--- src/rtl/ep0_control_sequencer_pkg.sv ---
// Shared types for the EP0 control-transfer sequencer: token/handshake PIDs,
// control states, setup-packet enums and a saturating byte-count helper.
package ep0_control_sequencer_pkg;

   typedef enum logic [1:0] {
      TOK_SETUP = 2'd0,
      TOK_IN    = 2'd1,
      TOK_OUT   = 2'd2
   } TokenPid;

   typedef enum logic [1:0] {
      HS_ACK   = 2'd0,
      HS_NAK   = 2'd1,
      HS_STALL = 2'd2
   } HsPid;

   typedef enum logic [2:0] {
      IDLE       = 3'd0,
      SETUP_RX   = 3'd1,
      SETUP_CHK  = 3'd2,
      DATA_IN    = 3'd3,
      DATA_OUT   = 3'd4,
      STATUS_IN  = 3'd5,
      STATUS_OUT = 3'd6,
      STALLED    = 3'd7
   } Ep0State;

   typedef enum logic {
      DIR_OUT = 1'b0,
      DIR_IN  = 1'b1
   } SetupDir;

   typedef enum logic {
      DATA0 = 1'b0,
      DATA1 = 1'b1
   } DataPid;

   localparam logic [6:0] SETUP_PKT_LEN = 7'd8;
   localparam logic [6:0] BYTE_CNT_MAX  = 7'd127;

   function automatic logic [15:0] satSub16(input logic [15:0] a, input logic [6:0] b);
      return (a > {9'd0, b}) ? (a - {9'd0, b}) : 16'd0;
   endfunction

endpackage

--- src/rtl/ep0_len_calc.sv ---
// Next IN packet length for EP0: min(bytesLeft, MAX_PKT), plus a flag telling
// whether that packet is short (and therefore ends the data stage).
module ep0_len_calc #(
   parameter int MAX_PKT = 8
) (
   input  logic [15:0] bytesLeft,
   output logic [6:0]  pktLen,
   output logic        isShort
);

   localparam logic [15:0] MaxPkt16 = 16'(MAX_PKT);

   always_comb begin
      isShort = (bytesLeft < MaxPkt16);
      pktLen  = isShort ? bytesLeft[6:0] : MaxPkt16[6:0];
   end

endmodule

--- src/rtl/ep0_control_sequencer.sv ---
// EP0 control-transfer sequencer: SETUP capture, data stage with toggle and
// remaining-length tracking, status stage and protocol STALL.
//
// state      | meaning
// IDLE       | no transfer; IN/OUT tokens get STALL
// SETUP_RX   | receiving the 8-byte SETUP data packet
// SETUP_CHK  | SETUP accepted: ACK now, req_valid next cycle
// DATA_IN    | device-to-host data stage
// DATA_OUT   | host-to-device data stage
// STATUS_IN  | waiting to send the DATA1 zero-length status packet
// STATUS_OUT | waiting for the host's DATA1 zero-length status packet
// STALLED    | request refused; IN/OUT answered with STALL until next SETUP
module ep0_control_sequencer
   import ep0_control_sequencer_pkg::*;
#(
   parameter int MAX_PKT = 8
) (
   input  logic        clk,
   input  logic        reset,
   input  logic        token_valid,
   input  logic [1:0]  token_pid,
   input  logic        rx_byte_valid,
   input  logic        rx_done,
   input  logic        rx_crc_ok,
   input  logic        rx_data_pid,
   input  logic        dir_in,
   input  logic [15:0] wLength,
   input  logic        app_ready,
   input  logic        app_stall,
   input  logic        tx_done,
   output logic        setup_en,
   output logic        setup_clear,
   output logic        req_valid,
   output logic        hs_send,
   output logic [1:0]  hs_pid,
   output logic        tx_start,
   output logic        tx_data_pid,
   output logic [6:0]  tx_len,
   output logic [2:0]  ctrl_state
);

   localparam logic [6:0] MaxPkt7 = 7'(MAX_PKT);

   Ep0State     state, stateNxt;
   HsPid        hsPid, hsPidNxt;
   logic        toggle, toggleNxt;
   logic [15:0] bytesLeft, bytesLeftNxt;
   logic [6:0]  byteCnt, byteCntNxt;
   logic [6:0]  txLen, txLenNxt;
   logic        txShort, txShortNxt;
   logic        txDataPid, txDataPidNxt;
   logic        hsSend, hsSendNxt;
   logic        setupClear, setupClearNxt;
   logic        reqValid, reqValidNxt;
   logic        txStart, txStartNxt;
   logic        statusInTok;

   logic        tokSetup, tokIn, tokOut, inXfer;
   logic [7:0]  rxSum;
   logic [6:0]  rxLen;
   logic [6:0]  inPktLen;
   logic        inShort;
   logic [15:0] leftAfterTx, leftAfterRx;

   ep0_len_calc #(.MAX_PKT(MAX_PKT)) lenCalc (
      .bytesLeft (bytesLeft),
      .pktLen    (inPktLen),
      .isShort   (inShort)
   );

   assign tokSetup = token_valid && (token_pid == TOK_SETUP);
   assign tokIn    = token_valid && (token_pid == TOK_IN);
   assign tokOut   = token_valid && (token_pid == TOK_OUT);
   assign inXfer   = (state == DATA_IN) || (state == DATA_OUT) ||
                     (state == STATUS_IN) || (state == STATUS_OUT);

   // Packet length includes a byte strobed in the same cycle as rx_done.
   assign rxSum       = {1'b0, byteCnt} + {7'd0, rx_byte_valid};
   assign rxLen       = rxSum[7] ? BYTE_CNT_MAX : rxSum[6:0];
   assign leftAfterTx = satSub16(bytesLeft, txLen);
   assign leftAfterRx = satSub16(bytesLeft, rxLen);

   always_comb begin
      stateNxt      = state;
      hsPidNxt      = hsPid;
      toggleNxt     = toggle;
      bytesLeftNxt  = bytesLeft;
      byteCntNxt    = (token_valid || rx_done) ? 7'd0 : rxLen;
      txLenNxt      = txLen;
      txShortNxt    = txShort;
      txDataPidNxt  = txDataPid;
      hsSendNxt     = 1'b0;
      setupClearNxt = 1'b0;
      reqValidNxt   = 1'b0;
      txStartNxt    = 1'b0;
      statusInTok   = 1'b0;

      if (tokSetup) begin
         setupClearNxt = 1'b1;
         stateNxt      = SETUP_RX;
         toggleNxt     = 1'b0;
         bytesLeftNxt  = 16'd0;
      end else if (inXfer && app_stall) begin
         stateNxt = STALLED;
         if (tokIn || tokOut) begin
            hsSendNxt = 1'b1;
            hsPidNxt  = HS_STALL;
         end
      end else begin
         case (state)
            IDLE, STALLED: begin
               if (tokIn || tokOut) begin
                  hsSendNxt = 1'b1;
                  hsPidNxt  = HS_STALL;
               end
            end
            SETUP_RX: begin
               if (rx_done) begin
                  if (rx_crc_ok && (rx_data_pid == DATA0) && (rxLen == SETUP_PKT_LEN)) begin
                     stateNxt  = SETUP_CHK;
                     hsSendNxt = 1'b1;
                     hsPidNxt  = HS_ACK;
                  end else begin
                     stateNxt = IDLE;
                  end
               end
            end
            SETUP_CHK: begin
               reqValidNxt  = 1'b1;
               toggleNxt    = 1'b1;
               bytesLeftNxt = wLength;
               if (wLength == 16'd0) begin
                  stateNxt = STATUS_IN;
               end else if (dir_in == DIR_IN) begin
                  stateNxt = DATA_IN;
               end else begin
                  stateNxt = DATA_OUT;
               end
            end
            DATA_IN: begin
               if (tokIn) begin
                  if (app_ready) begin
                     txStartNxt   = 1'b1;
                     txLenNxt     = inPktLen;
                     txShortNxt   = inShort;
                     txDataPidNxt = toggle;
                  end else begin
                     hsSendNxt = 1'b1;
                     hsPidNxt  = HS_NAK;
                  end
               end else if (tokOut) begin
                  stateNxt = STATUS_OUT;
               end else if (tx_done) begin
                  toggleNxt    = ~toggle;
                  bytesLeftNxt = leftAfterTx;
                  if ((leftAfterTx == 16'd0) || txShort) begin
                     stateNxt = STATUS_OUT;
                  end
               end
            end
            DATA_OUT: begin
               if (tokIn) begin
                  stateNxt    = STATUS_IN;
                  statusInTok = 1'b1;
               end else if (rx_done && rx_crc_ok) begin
                  hsSendNxt = 1'b1;
                  hsPidNxt  = HS_ACK;
                  // A PID mismatch is a retransmission: ACK it but count nothing.
                  if (rx_data_pid == toggle) begin
                     toggleNxt    = ~toggle;
                     bytesLeftNxt = leftAfterRx;
                     if ((leftAfterRx == 16'd0) || (rxLen < MaxPkt7)) begin
                        stateNxt = STATUS_IN;
                     end
                  end
               end
            end
            STATUS_IN: begin
               if (tokIn) begin
                  statusInTok = 1'b1;
               end else if (tx_done) begin
                  stateNxt = IDLE;
               end
            end
            STATUS_OUT: begin
               if (rx_done && rx_crc_ok && (rx_data_pid == DATA1) && (rxLen == 7'd0)) begin
                  hsSendNxt = 1'b1;
                  hsPidNxt  = HS_ACK;
                  stateNxt  = IDLE;
               end
            end
            default: stateNxt = IDLE;
         endcase

         if (statusInTok) begin
            if (app_ready) begin
               txStartNxt   = 1'b1;
               txLenNxt     = 7'd0;
               txShortNxt   = 1'b1;
               txDataPidNxt = DATA1;
            end else begin
               hsSendNxt = 1'b1;
               hsPidNxt  = HS_NAK;
            end
         end
      end
   end

   always_ff @(posedge clk) begin
      if (reset) begin
         state      <= IDLE;
         hsPid      <= HS_ACK;
         toggle     <= 1'b0;
         bytesLeft  <= 16'd0;
         byteCnt    <= 7'd0;
         txLen      <= 7'd0;
         txShort    <= 1'b0;
         txDataPid  <= 1'b0;
         hsSend     <= 1'b0;
         setupClear <= 1'b0;
         reqValid   <= 1'b0;
         txStart    <= 1'b0;
      end else begin
         state      <= stateNxt;
         hsPid      <= hsPidNxt;
         toggle     <= toggleNxt;
         bytesLeft  <= bytesLeftNxt;
         byteCnt    <= byteCntNxt;
         txLen      <= txLenNxt;
         txShort    <= txShortNxt;
         txDataPid  <= txDataPidNxt;
         hsSend     <= hsSendNxt;
         setupClear <= setupClearNxt;
         reqValid   <= reqValidNxt;
         txStart    <= txStartNxt;
      end
   end

   assign setup_en    = (state == SETUP_RX);
   assign setup_clear = setupClear;
   assign req_valid   = reqValid;
   assign hs_send     = hsSend;
   assign hs_pid      = hsPid;
   assign tx_start    = txStart;
   assign tx_data_pid = txDataPid;
   assign tx_len      = txLen;
   assign ctrl_state  = state;

endmodule

--- config.mk ---
export PLATFORM = asap7
export DESIGN_NAME = ep0_control_sequencer
export DESIGN_NICKNAME = d
export VERILOG_FILES = /design/src/rtl/ep0_control_sequencer_pkg.sv /design/src/rtl/ep0_len_calc.sv /design/src/rtl/ep0_control_sequencer.sv
export SDC_FILE = /design/constraint.sdc
export NUM_CORES = 1
export LEC_CHECK = 0
export BUFFER_PORTS_ARGS = -buffer_cell BUFx2_ASAP7_75t_R
export CAP_MARGIN = 20
export CORE_UTILIZATION = 50
export CORNER = BC
export DETAILED_ROUTE_END_ITERATION = 10
export PLACE_DENSITY = 0.71
export SLEW_MARGIN = 40
export SYNTH_ARGS = -nofsm -noshare
export SYNTH_HDL_FRONTEND = slang
export SYNTH_SLANG_ARGS = --single-unit
--- constraint.sdc ---
# times in ps, capacitances in fF
create_clock -name clk -period 420 [get_ports clk]
set_input_delay 84 -clock clk [delete_from_list [all_inputs] [get_ports clk]]
set_output_delay 84 -clock clk [all_outputs]
set_load 2 [all_outputs]
--- asap7_excerpts/config.mk ---
# From asap7/config.mk (excerpt)
# The design's config.mk overrides what is set with ?=.
export DONT_USE_CELLS          = *x1p*_ASAP7* *xp*_ASAP7*
export DONT_USE_CELLS          += SDF* ICG*
export IO_PLACER_H             ?= M4
export IO_PLACER_V             ?= M5
export PLACE_DENSITY ?= 0.60
export MIN_ROUTING_LAYER       ?= M2
export MIN_CLK_ROUTING_LAYER   ?= M4
export MAX_ROUTING_LAYER       ?= M7
--- asap7_excerpts/tech.lef ---
# From asap7/lef/asap7_tech_1x_201209.lef (excerpt)
LAYER M1
  TYPE ROUTING ;
  DIRECTION VERTICAL ;
  PITCH 0.036 ;
  WIDTH 0.018 ;
END M1
LAYER M2
  TYPE ROUTING ;
  DIRECTION HORIZONTAL ;
  WIDTH 0.018 ;
  PITCH 0.045 0.036 ;
END M2
LAYER M3
  TYPE ROUTING ;
  DIRECTION VERTICAL ;
  PITCH 0.036 ;
  WIDTH 0.018 ;
END M3
LAYER M4
  TYPE ROUTING ;
  DIRECTION HORIZONTAL ;
  PITCH 0.048 ;
  WIDTH 0.024 ;
END M4
LAYER M5
  TYPE ROUTING ;
  DIRECTION VERTICAL ;
  PITCH 0.048 ;
  WIDTH 0.024 ;
END M5
LAYER M6
  TYPE ROUTING ;
  DIRECTION HORIZONTAL ;
  PITCH 0.064 ;
  WIDTH 0.032 ;
END M6
LAYER M7
  TYPE ROUTING ;
  DIRECTION VERTICAL ;
  PITCH 0.064 ;
  WIDTH 0.032 ;
  TYPE ROUTING ;
  DIRECTION VERTICAL ;
END M7
# From asap7/lef/asap7sc7p5t_28_R_1x_220121a.lef (excerpt)
SITE asap7sc7p5t
  CLASS CORE ;
  SIZE 0.054 BY 0.270 ;
END asap7sc7p5t
--- asap7_excerpts/setRC.tcl ---
# From asap7/setRC.tcl (excerpt)
# Resistance in kohm and capacitance in fF, per um of wire. Final timing uses extracted values instead.
set_layer_rc -layer M2 -resistance 4.62311E-02 -capacitance 1.84542E-01
set_layer_rc -layer M3 -resistance 3.63251E-02 -capacitance 1.53955E-01
set_layer_rc -layer M4 -resistance 2.03083E-02 -capacitance 1.89434E-01
set_layer_rc -layer M5 -resistance 1.93005E-02 -capacitance 1.71593E-01
set_layer_rc -layer M6 -resistance 1.18619E-02 -capacitance 1.76146E-01
set_layer_rc -layer M7 -resistance 1.25311E-02 -capacitance 1.47030E-01
set_wire_rc -signal -resistance 3.23151E-02 -capacitance 1.73323E-01
set_wire_rc -clock -resistance 5.13971E-02 -capacitance 1.44549E-01
--- asap7_excerpts/cells.lib ---
/* Parts of the Liberty data used for synthesis and timing (excerpt, values as in the source). It
   holds, for a selection of cell families, the type with the most instances after synthesis of run
   1. It also covers part of the worst setup path after layout of run 1. Delay tables are given for
   some arcs of that path, cut to the rows and columns near its slews and loads. Where several
   tables fit an arc's edges, the slowest sets its delay; tables that set no delay on this path are
   left out. All files have the units and conditions of the first. Everything else is left out. */
/* asap7/lib/NLDM/asap7sc7p5t_AO_RVT_FF_nldm_211120.lib.gz */
library (asap7sc7p5t_AO_RVT_FF_nldm_211120) {
  delay_model : table_lookup;
  capacitive_load_unit (1,ff);
  leakage_power_unit : "1pW";
  time_unit : "1ps";
  voltage_unit : "1V";
  nom_temperature : 0;
  nom_voltage : 0.77;
  operating_conditions (PVT_0P77V_0C) {
    process : 1;
    temperature : 0;
    voltage : 0.77;
  }
  lu_table_template (delay_template_7x7_x1) {
    variable_1 : input_net_transition;
    variable_2 : total_output_net_capacitance;
  }
  cell (AO21x1_ASAP7_75t_R) {
    area : 0.08748;
    leakage_power () {
      value : 82.0151;
    }
    pin (Y) {
      direction : output;
      function : "(A1 * A2) + (B)";
    }
    pin (A1) {
      direction : input;
      capacitance : 0.620008;
    }
    pin (A2) {
      direction : input;
      capacitance : 0.634173;
    }
    pin (B) {
      direction : input;
      capacitance : 0.634463;
    }
  }
  cell (AO221x1_ASAP7_75t_R) {
    area : 0.1458;
    pin (Y) {
      direction : output;
      function : "(A1 * A2) + (B1 * B2) + (C)";
      timing () {
        related_pin : "B2";
        timing_sense : positive_unate;
        timing_type : combinational;
        when : "(A1 * !A2 * B1 * !C)";
        cell_rise (delay_template_7x7_x1) {
          index_1 ("20, 40, 80");
          index_2 ("0.72, 1.44, 2.88");
          values ( \
            "19.414, 21.9975, 26.491", \
            "22.0427, 24.713, 29.2589", \
            "26.06, 28.8105, 33.4488" \
          );
        }
      }
    }
    pin (A1) {
      direction : input;
      capacitance : 0.524398;
    }
    pin (A2) {
      direction : input;
      capacitance : 0.490212;
    }
    pin (B1) {
      direction : input;
      capacitance : 0.570435;
    }
    pin (B2) {
      direction : input;
      capacitance : 0.537586;
    }
    pin (C) {
      direction : input;
      capacitance : 0.534412;
    }
  }
}
/* asap7/lib/NLDM/asap7sc7p5t_INVBUF_RVT_FF_nldm_220122.lib.gz */
library (asap7sc7p5t_INVBUF_RVT_FF_nldm_211120) {
  cell (INVx1_ASAP7_75t_R) {
    area : 0.04374;
    leakage_power () {
      value : 32.6162;
    }
    pin (Y) {
      direction : output;
      function : "!A";
    }
    pin (A) {
      direction : input;
      capacitance : 0.683716;
    }
  }
}
/* asap7/lib/NLDM/asap7sc7p5t_OA_RVT_FF_nldm_211120.lib.gz */
library (asap7sc7p5t_OA_RVT_FF_nldm_211120) {
  lu_table_template (delay_template_7x7_x1) {
    variable_1 : input_net_transition;
    variable_2 : total_output_net_capacitance;
  }
  cell (OA211x2_ASAP7_75t_R) {
    area : 0.11664;
    pin (Y) {
      direction : output;
      function : "(A1 * B * C) + (A2 * B * C)";
      timing () {
        related_pin : "A2";
        timing_sense : positive_unate;
        timing_type : combinational;
        cell_rise (delay_template_7x7_x1) {
          index_1 ("5, 10, 20");
          index_2 ("1.44, 2.88");
          values ( \
            "18.9111, 21.8162", \
            "20.1129, 22.9737", \
            "22.9453, 25.7867" \
          );
        }
      }
    }
    pin (A1) {
      direction : input;
      capacitance : 0.541166;
    }
    pin (A2) {
      direction : input;
      capacitance : 0.570419;
    }
    pin (B) {
      direction : input;
      capacitance : 0.437017;
    }
    pin (C) {
      direction : input;
      capacitance : 0.447261;
    }
  }
}
/* asap7/lib/NLDM/asap7sc7p5t_SIMPLE_RVT_FF_nldm_211120.lib.gz */
library (asap7sc7p5t_SIMPLE_RVT_FF_nldm_250407) {
  lu_table_template (delay_template_7x7) {
    variable_1 : input_net_transition;
    variable_2 : total_output_net_capacitance;
  }
  cell (AND3x1_ASAP7_75t_R) {
    area : 0.08748;
    pin (Y) {
      direction : output;
      function : "(A * B * C)";
      timing () {
        related_pin : "C";
        timing_sense : positive_unate;
        timing_type : combinational;
        cell_rise (delay_template_7x7) {
          index_1 ("5, 10");
          index_2 ("0.72, 1.44");
          values ( \
            "17.1344, 19.7394", \
            "17.804, 20.4043" \
          );
        }
      }
    }
    pin (A) {
      direction : input;
      capacitance : 0.653322;
    }
    pin (B) {
      direction : input;
      capacitance : 0.612447;
    }
    pin (C) {
      direction : input;
      capacitance : 0.645417;
    }
  }
  cell (FAx1_ASAP7_75t_R) {
    area : 0.20412;
    pin (CON) {
      direction : output;
      function : "(!A * !B) + (!A * !CI) + (!B * !CI)";
      timing () {
        related_pin : "CI";
        timing_sense : negative_unate;
        timing_type : combinational;
        when : "(!A * B)";
        cell_rise (delay_template_7x7) {
          index_1 ("5, 10, 20");
          index_2 ("1.44, 2.88");
          values ( \
            "17.357, 24.9282", \
            "18.8075, 26.4331", \
            "21.8717, 29.5052" \
          );
        }
      }
    }
    pin (SN) {
      direction : output;
      function : "(A * B * !CI) + (A * !B * CI) + (!A * B * CI) + (!A * !B * !CI)";
    }
    pin (A) {
      direction : input;
      capacitance : 2.04328;
    }
    pin (B) {
      direction : input;
      capacitance : 2.24198;
    }
    pin (CI) {
      direction : input;
      capacitance : 1.65129;
    }
  }
  cell (OR4x1_ASAP7_75t_R) {
    area : 0.10206;
    pin (Y) {
      direction : output;
      function : "(A) + (B) + (C) + (D)";
      timing () {
        related_pin : "D";
        timing_sense : positive_unate;
        timing_type : combinational;
        cell_fall (delay_template_7x7) {
          index_1 ("10, 20, 40, 80");
          index_2 ("0.72, 1.44, 2.88, 5.76, 11.52");
          values ( \
            "26.2724, 29.148, 33.85, 41.7729, 55.8902", \
            "27.7786, 30.6621, 35.3639, 43.2724, 57.4055", \
            "30.1552, 33.0999, 37.8695, 45.8455, 59.9948", \
            "33.5614, 36.5843, 41.473, 49.6212, 63.9987" \
          );
        }
      }
    }
    pin (A) {
      direction : input;
      capacitance : 0.65693;
    }
    pin (B) {
      direction : input;
      capacitance : 0.613645;
    }
    pin (C) {
      direction : input;
      capacitance : 0.612334;
    }
    pin (D) {
      direction : input;
      capacitance : 0.630443;
    }
  }
}
/* asap7/lib/NLDM/asap7sc7p5t_SEQ_RVT_FF_nldm_220123.lib */
library (asap7sc7p5t_SEQ_RVT_FF_nldm_220123) {
  lu_table_template (delay_template_7x7) {
    variable_1 : input_net_transition;
    variable_2 : total_output_net_capacitance;
  }
  cell (DFFHQNx1_ASAP7_75t_R) {
    area : 0.2916;
    leakage_power () {
      value : 150.698;
    }
    pin (QN) {
      direction : output;
      function : "IQN";
      timing () {
        related_pin : "CLK";
        timing_sense : non_unate;
        timing_type : rising_edge;
        cell_fall (delay_template_7x7) {
          index_1 ("10, 20, 40, 80");
          index_2 ("5.76, 11.52, 23.04");
          values ( \
            "51.954, 66.7169, 93.9906", \
            "54.6668, 69.46, 96.7046", \
            "58.5865, 73.3693, 100.627", \
            "63.7651, 78.5317, 105.809" \
          );
        }
      }
    }
    pin (CLK) {
      direction : input;
      capacitance : 0.52201;
    }
    pin (D) {
      direction : input;
      capacitance : 0.62135;
    }
    ff (IQN,IQNN) {
      clocked_on : "CLK";
      next_state : "!D";
    }
  }
}
* The excerpt's cells in the synthesized netlist of run 1
** Instances and area
- INVx1 :: count 59, area 2.581 µm²
- DFFHQNx1 :: count 42, area 12.247 µm²
- AO21x1 :: count 41, area 3.587 µm²
- AND3x1 :: count 37, area 3.237 µm²
- OA211x2 :: count 18, area 2.100 µm²
- AO221x1 :: count 15, area 2.187 µm²
- OR4x1 :: count 14, area 1.429 µm²
- FAx1 :: count 3, area 0.612 µm²
- types not in the excerpt (41) :: count 332, area 39.687 µm²
- all cells :: count 561, area 67.666 µm²

* Worst setup path after layout of run 1, arc by arc
Extracted parasitics: loads include the wires, and delays are computed at the effective capacitance, not at the whole load.
** Launch
- Kind :: register to register
- Launch clock arrival :: 44.4 ps
** Arcs
- DFFHQNx1 :: pins CLK->QN, edges rise->fall, input wire delay 0.0 ps, input transition 20.6 ps, fanout 7, load 7.60 fF, cell delay 58.9 ps
- OR4x1 :: pins D->Y, edges fall->fall, input wire delay 1.5 ps, input transition 49.6 ps, fanout 1, load 0.98 fF, cell delay 32.0 ps
- OR4x1 :: pins D->Y, edges fall->fall, input wire delay 0.1 ps, input transition 12.0 ps, fanout 6, load 6.75 fF, cell delay 44.1 ps
- AO21x1 :: pins A1->Y, edges fall->fall, input wire delay 0.7 ps, input transition 41.4 ps, fanout 2, load 2.27 fF, cell delay 27.5 ps
- FAx1 :: pins CI->CON, edges fall->rise, input wire delay 0.1 ps, input transition 15.5 ps, fanout 3, load 2.87 fF, cell delay 28.0 ps
- AO221x2 :: pins A1->Y, edges rise->rise, input wire delay 0.1 ps, input transition 49.0 ps, fanout 5, load 4.51 fF, cell delay 41.3 ps
- AO221x1 :: pins B2->Y, edges rise->rise, input wire delay 0.4 ps, input transition 21.1 ps, fanout 2, load 1.37 fF, cell delay 21.8 ps
- AND3x1 :: pins B->Y, edges rise->rise, input wire delay 0.1 ps, input transition 14.7 ps, fanout 1, load 1.27 fF, cell delay 20.5 ps
- XOR2x2 :: pins B->Y, edges rise->rise, input wire delay 0.1 ps, input transition 12.5 ps, fanout 1, load 0.74 fF, cell delay 24.8 ps
- AND3x1 :: pins C->Y, edges rise->rise, input wire delay 0.1 ps, input transition 6.9 ps, fanout 1, load 0.71 fF, cell delay 17.3 ps
- OA211x2 :: pins A2->Y, edges rise->rise, input wire delay 0.1 ps, input transition 10.2 ps, fanout 1, load 0.80 fF, cell delay 18.9 ps
** At the end point
- Arrival time :: 382.9 ps
- Required time :: 458.6 ps
- Slack :: 75.6 ps

==> run summary, run 1 <==
The logs give 42 for the row count and 10.9% for the overall fraction of global-route tracks in use. Switching share of power: 30.0%. In the post-synthesis netlist, the biggest area contributors are DFFHQNx1, AO21x1, AND3x1, XNOR2x2, AND2x2. Across the VDD grid, the largest voltage drop is 1.70 mV.

For the static leakage, the log shows 0.0485 µW. In this run, placement finished with an instance count of 665. Synthesis handed over a netlist of 561 instances. The run gives 0 as the final setup violation count.

The post-layout minimum cycle time was 344 ps; the least setup slack across all paths after layout was 75.6 ps. Of all flip-flops after synthesis, the portion carrying an async set or reset was 0%. At the worst endpoint, the arrival time is 383 ps.

After filler insertion, the fill cell instance count of the layout stands at 682. The average instance area after synthesis was 0.121 µm²; the number of nets with antenna violations after detailed routing was 0. The worst hold path belongs to the class register to register. Hold is met by 38.8 ps. The setup TNS after final layout is 0 ps. Entering global routing, the biggest net connects 18 pins. The tools report the startpoint type of the worst setup path as a register. Counting instances in the post-synthesis netlist gives the leading cell types as INVx1, DFFHQNx1, AO21x1. The run gives 3.02 ps as the largest clock skew in the final design. By startpoint and endpoint, the worst setup path is classified as register to register.

For the count of synthesis-stage warnings from yosys, the log shows 1. The post-CTS setup buffer count was 0. Once layout is complete, the utilization of the core stands at 54.5%. The die covers 186 µm². CTS saw 42 sinks.

The final cycle utilization of the critical path was 82.0%. The height of the die works out to 13.6 µm. The initial utilization of the core area, before any placement, comes to 51.6%. The detailed router finished its first iteration with 116 violations.

Yosys instantiated no cell more often than INVx1. CTS built an H-tree with a depth of 2. The total of buffers placed on input and output ports works out to 46.

In this run the count of I/O pins placed on the die edge is 47. The flow ran to the end, and the final reports show no timing, DRC or antenna violations. After detailed routing, the average wire length per cell comes to 2.43 µm. The analysis attributes to net switching a power of 93.9 µW.

Setup repair after global routing left no endpoint under its margin. The worst setup path is captured at a register. In the routed design, unresolved DRC markers number 0. No sink is reached through more buffers than the 2 on the longest clock path. The first detailed-routing pass took 4 iterations. At the end of routability-driven placement, the weighted congestion stood at 0.598. The tools report the sequential share of power as 48.7%. Data required time of the critical path: 459 ps. The later-pin clock latency in the skew report was 45 ps; the detail-routed via count per cell was 8.30.

The count of non-filler cells in the finished layout was 673. In this run the worst path has a maximum fanout of 7. Compared with the post-synthesis result, the final layout area differs by 5.45%. Combinational cells account for 20.6% of the total power. Summing every instance area after synthesis gives 67.7 µm². The HPWL after detailed placement is 1.27 mm. The top cell type by area accounts for 18.1% of the synthesized area.

The tools report the root buffer selected by CTS as BUFx4. The worst pin sits at a relative slew slack of 67.1%. After clock tree synthesis, the clock-pin slew on the worst setup and hold paths is 21 ps. For the maximum achievable frequency, the log shows 2.90 GHz.

The number of hold buffers added after cts came out at 0. Cell internal power was estimated by the tool at 219 µW. The first global-routing pass estimated 2.53 mm of wire. The count of inserted antenna diode cells came out at 0.

Via count of the first global-routing pass: 5000. For the count of final max-slew check failures, the log shows 0. TritonCTS built the clock tree. The area inside the core boundary came out at 131 µm². Synthesis produced a netlist with a net count of 593. Number of endpoints with negative hold slack in the final report: 0.

Max-cap violations in this run came to 0. The largest area contributor in the netlist is DFFHQNx1. The final wirelength was 1.63 mm; the clock share of power was 30.7%. Global routing finished with a remaining overflow of 0. The via count of the routed design is 5584, and the post-cts resize count is 0. After synthesis, flip-flops and latches occupy 18.1% of the total area. The primary flip-flop cell chosen by synthesis mapping is DFFHQNx1.

The number of clock buffers inserted by TritonCTS is 5. Prior to clock tree synthesis, the placed netlist has a worst setup slack of 40.0 ps. The flip-flop and latch count after synthesis was 42.

The die span in x is 13.6 µm, and the count of nets after finishing is 620. In this run, distinct cell masters in the synthesized netlist total 49. In this run the power density over the cells is 4380 nW/µm².

At the pin with the least slew margin, the transition time is 105 ps. Of the cells placed in the final design, the portion with a size suffix greater than 1 is 38.4%.
-- critical path: stages, from the launching register on --
cell and delay (ps):
DFFHQNx1 59, OR4x1 32, OR4x1 44, AO21x1 27, FAx1 28, AO221x2 41
AO221x1 22, AND3x1 21, XOR2x2 25, AND3x1 17, OA211x2 19
-- power groups by stage --
| stage | clock (µW) | sequential (µW) | combinational (µW) |
|---|---|---|---|
| floorplan | 0 | 159 | 50.5 |
| global placement | 0 | 158 | 63.1 |
| detailed placement | 0 | 158 | 63.7 |
| CTS | 97.6 | 152 | 63.9 |
| global route | 102 | 152 | 66.5 |
| finish | 96.0 | 152 | 64.4 |
-- cell type report --
class                      count  area, µm²  share of cell area [%]
multi-input combinational    421       48.8                    68.4
tap                           84       2.45                    3.43
inverter                      60       2.64                    3.70
clock buffer                   6      0.627                   0.879
timing repair buffer          58       4.46                    6.25
clock inverter                 2      0.146                   0.204
sequential                    42       12.2                    17.2
-- metrics by stage --
stage          total power (µW)  area (µm²)
2_1_floorplan               209        67.7
3_3_place_gp                222        70.6
3_5_place_dp                222        70.6
4_1_cts                     314        71.4
5_1_grt                     321        71.4
6_report                    313        71.4
-- sequential cells by signal, indices dropped and copies added (netlist names) --
name         count
byteCnt          7
hs_send          1
bytesLeft       16
ctrl_state       3
toggle           1
txShort          1
hs_pid           2
req_valid        1
tx_start         1
setup_clear      1
tx_len           7
tx_data_pid      1
-- metal layers --
layer	wire, µm	part of all wire [%]	track usage, %
M3	786	48	21.6
M4	193	12	2.76
M7	0	0	0
M2	617	38	25.9
M5	37	2.3	2.45
M6	0	0	0
-- final timing paths --
kind	start	slack, ps	to	depth (start not counted)
setup / recovery	byteCnt[5]$_SDFF_PP0_	76	bytesLeft[6]$_SDFFE_PP0P_	10
hold / removal	hs_pid[0]$_SDFFE_PP0N_	39	hs_pid[0]$_SDFFE_PP0N_	1
setup reg to reg	byteCnt[5]$_SDFF_PP0_	76	bytesLeft[6]$_SDFFE_PP0P_	10
hold reg to reg	hs_pid[0]$_SDFFE_PP0N_	39	hs_pid[0]$_SDFFE_PP0N_	1
-- logic make-up after synthesis --
| kind of cell | Yosys count | share of synthesized area (%) |
|---|---|---|
| simple gates | 206 | 29.1 |
| compound gates | 178 | 34.3 |
| buf+inv | 98 | 9.80 |
| flops | 42 | 18.1 |
| xor+xnor | 28 | 6.64 |
| fa+ha+maj | 9 | 2.07 |
-- layout by cell type, fill, tap and decap left out, types with 14 or more instances in the layout --
master	count
AND2x2	36
AND3x1	37
AND4x1	14
AO21x1	41
AO221x1	15
BUFx2	46
DFFHQNx1	42
INVx1	59
NAND2x1	26
NOR2x1	24
OA211x2	18
OA21x2	28
OR3x1	17
OR4x1	14
XNOR2x2	20
Note: power is estimated with default switching activity, not from simulation.
==> run 2: changes to the inputs <==
==> constraint.sdc (replaced) <==
# times in ps, capacitances in fF
create_clock -name clk -period 360 [get_ports clk]
set_input_delay 72 -clock clk [delete_from_list [all_inputs] [get_ports clk]]
set_output_delay 72 -clock clk [all_outputs]
set_load 2 [all_outputs]
==> run 2 against run 1 <==
  * Count of clock-buffer cells in the layout stayed put
  * Sequential power is 17% higher
  * Utilization is 0.67 points higher
  * Clock power is 17% higher
  * Sequential cell count stayed put
  * Register-to-register slack worse by 48 ps
  * Fmax is 3.7% higher
  * Final cell count is 1.5% higher
  * First-iteration DRC count is 28% higher
  * Hold slack worse by 0.36 ps
  * Combinational power is 17% higher
  * Power is 17% higher
  * Largest cell class unchanged
  * Largest power group unchanged
==> run summary, run 2 (synthesized netlist as in run 1, its figures left out) <==
The max-capacitance violation count was 0. Routability-driven placement finished with a final weighted congestion of 0.605. The global-route wire length before repair is 2.60 mm. Total of buffers placed on input and output ports: 46. Across every metal layer, demand over resource in global routing totals 11.1%. The run gives 5021 as the via count of the first global-routing pass.

Summed over all nets, wire length on M3 after detailed routing comes to 823 µm. The first detailed-routing pass ran for 4 iterations. The flip-flop count of the largest register after layout works out to 16.

The number of endpoints with negative hold slack in the final report came out at 0. The logs give 365 µW for the post-route total power and 0 for the number of nets with antenna violations after detailed routing. In this run the core area contains 42 standard-cell rows.

The type of the worst setup path was register to register. Area inside the core boundary: 131 µm². The die covers 186 µm². The layout has 689 filler cells.

Measured on the finished design, the core utilization comes to 55.1%. For the count of final max-slew check failures, the log shows 0. The die is 13.6 µm wide. In this run the cell area measured after placement is 71.5 µm². The placed wire-length estimate was 1.32 mm; the number of placed I/O pins was 47.

The later pin in the worst-skew pair is clocked with a latency of 45 ps. VDD sags by at most 1.92 mV. After the first detailed-routing iteration, the DRC count stood at 149. The tools report the final setup violation count as 0.

The run gives 405 ps as the data required time of the critical path. Setup repair after global routing left no endpoint under its margin. The largest clock skew in the final design came out at 2.69 ps. Leaving out fill and tap cells, the most frequent cells in the layout are INVx1, BUFx2, DFFHQNx1. After clock tree synthesis, the clock-pin slew on the worst setup and hold paths is 21 ps.

Startpoint type of the worst setup path: a register. At the pin with the least slew margin, the transition time is 102 ps. Summed over all cells, the static leakage comes to 0.0499 µW. The average wire length per cell after detail routing is 2.46 µm. The logs give 5 for the number of clock buffers inserted by TritonCTS and 0 ps for the setup TNS after final layout. The post-cts resize count was 0. TritonCTS built the clock tree. Summed over all nets, wire length on M4 after detailed routing comes to 179 µm. For this design the ratio of total power to cell area is 5050 nW/µm². For the arrival time reported for the critical path endpoint, the log shows 377 ps. The worst hold path belongs to the class register to register. For this design, the sink count on the clock tree is 42. The detail-routed via count per cell works out to 8.34.

For the pin count of the biggest net entering global routing, the log shows 18. The worst setup path is captured at a register. The height of the die came out at 13.6 µm.

Once layout is done, the placed cells without fillers occupy 72.2 µm². Synthesis-to-finish area growth: 6.74%. The root buffer cell chosen for the clock tree is BUFx4. After layout, the worst path uses 92.3% of the clock period. Of all nets on the critical path, the largest fanout is 4. For this run, the post-layout net count is 630. The number of antenna diodes in the final layout is 0. Subtracting the final worst setup slack from the clock period gives 332 ps. Measured against its own limit, the worst slew margin works out to 68.2%.

bytesLeft holds more flip-flops than any other register. The flow ran to the end, and the final reports show no timing, DRC or antenna violations. CTS built an H-tree with a depth of 2. In this run the post-CTS setup repair buffer count came out at 0.

In this run the deepest clock path goes through 2 buffers. The number of hold buffers added after CTS was 0. After detailed routing, the wire length on M2 is 647 µm. The logs give 1.68 mm for the final wirelength and 0 for the remaining global-route overflow. In the routed design, unresolved DRC markers number 0. The via count of the routed design was 5697; the ratio of cells with drive above 1 in the final layout was 39.4%. Once the floorplan was initialized, standard cells occupied 51.6% of the core. For this run, the top clock speed supported by timing is 3.01 GHz.

The library cell used most frequently in the layout, excluding fill and tap cells, is INVx1.
-- run 2: layer usage --
layer	GRT usage (%)	vias up	part of all wire, %
M1	-	2143	-
M2	27.2	3109	38
M3	22.1	406	49
M4	2.23	37	11
M5	2.13	2	1.7
M6	0	0	0.18
M7	0	-	0
-- run 2: metrics by stage --
| stage | instances | worst slack (ps) | hold WS (ps) |
|---|---|---|---|
| final | 683 | 27.9 | 38.4 |
| after global routing | 683 | 18.4 | 40.5 |
| after CTS | 683 | 28.1 | 38.3 |
| after detailed placement | 675 | 10.2 | 38.1 |
| after global placement | 675 | 14.4 | 37.9 |
| after floorplan | 561 | 6.49 | 36.3 |
-- run 2: final timing paths --
check	from	endpoint	slack, ps	cells after the start
setup / recovery	bytesLeft[1]$_SDFFE_PP0P_	bytesLeft[11]$_SDFFE_PP0P_	28	11
hold / removal	hs_pid[0]$_SDFFE_PP0N_	hs_pid[0]$_SDFFE_PP0N_	38	1
setup reg to reg	bytesLeft[1]$_SDFFE_PP0P_	bytesLeft[11]$_SDFFE_PP0P_	28	11
hold reg to reg	hs_pid[0]$_SDFFE_PP0N_	hs_pid[0]$_SDFFE_PP0N_	38	1
-- run 2: final cells by class --
| cell class | instances | area, µm² | area share [%] |
|---|---|---|---|
| well taps | 84 | 2.45 | 3.39 |
| repair buffers | 68 | 5.34 | 7.39 |
| clock inverters | 2 | 0.146 | 0.202 |
| inverters | 60 | 2.64 | 3.65 |
| clock buffers | 6 | 0.627 | 0.868 |
| flip-flops and latches | 42 | 12.2 | 17.0 |
| multi-input cells | 421 | 48.8 | 67.5 |
-- run 2: power by group --
group | switching (µW) | total [µW] | internal (µW)
clock | 68.4 | 112 | 43.2
combinational | 39.5 | 75.5 | 35.9
sequential | 1.34 | 178 | 177
total | 109 | 365 | 256
-- run 2: critical path: stages (launching register included) --
cell and delay, ps:
DFFHQNx1 43, INVx1 21, FAx1 34, FAx1 30, MAJx2 29, AOI221x1 28, OA21x2 31, AND3x1 24
XNOR2x2 26, AO221x1 22, AO21x1 17, OA211x2 25
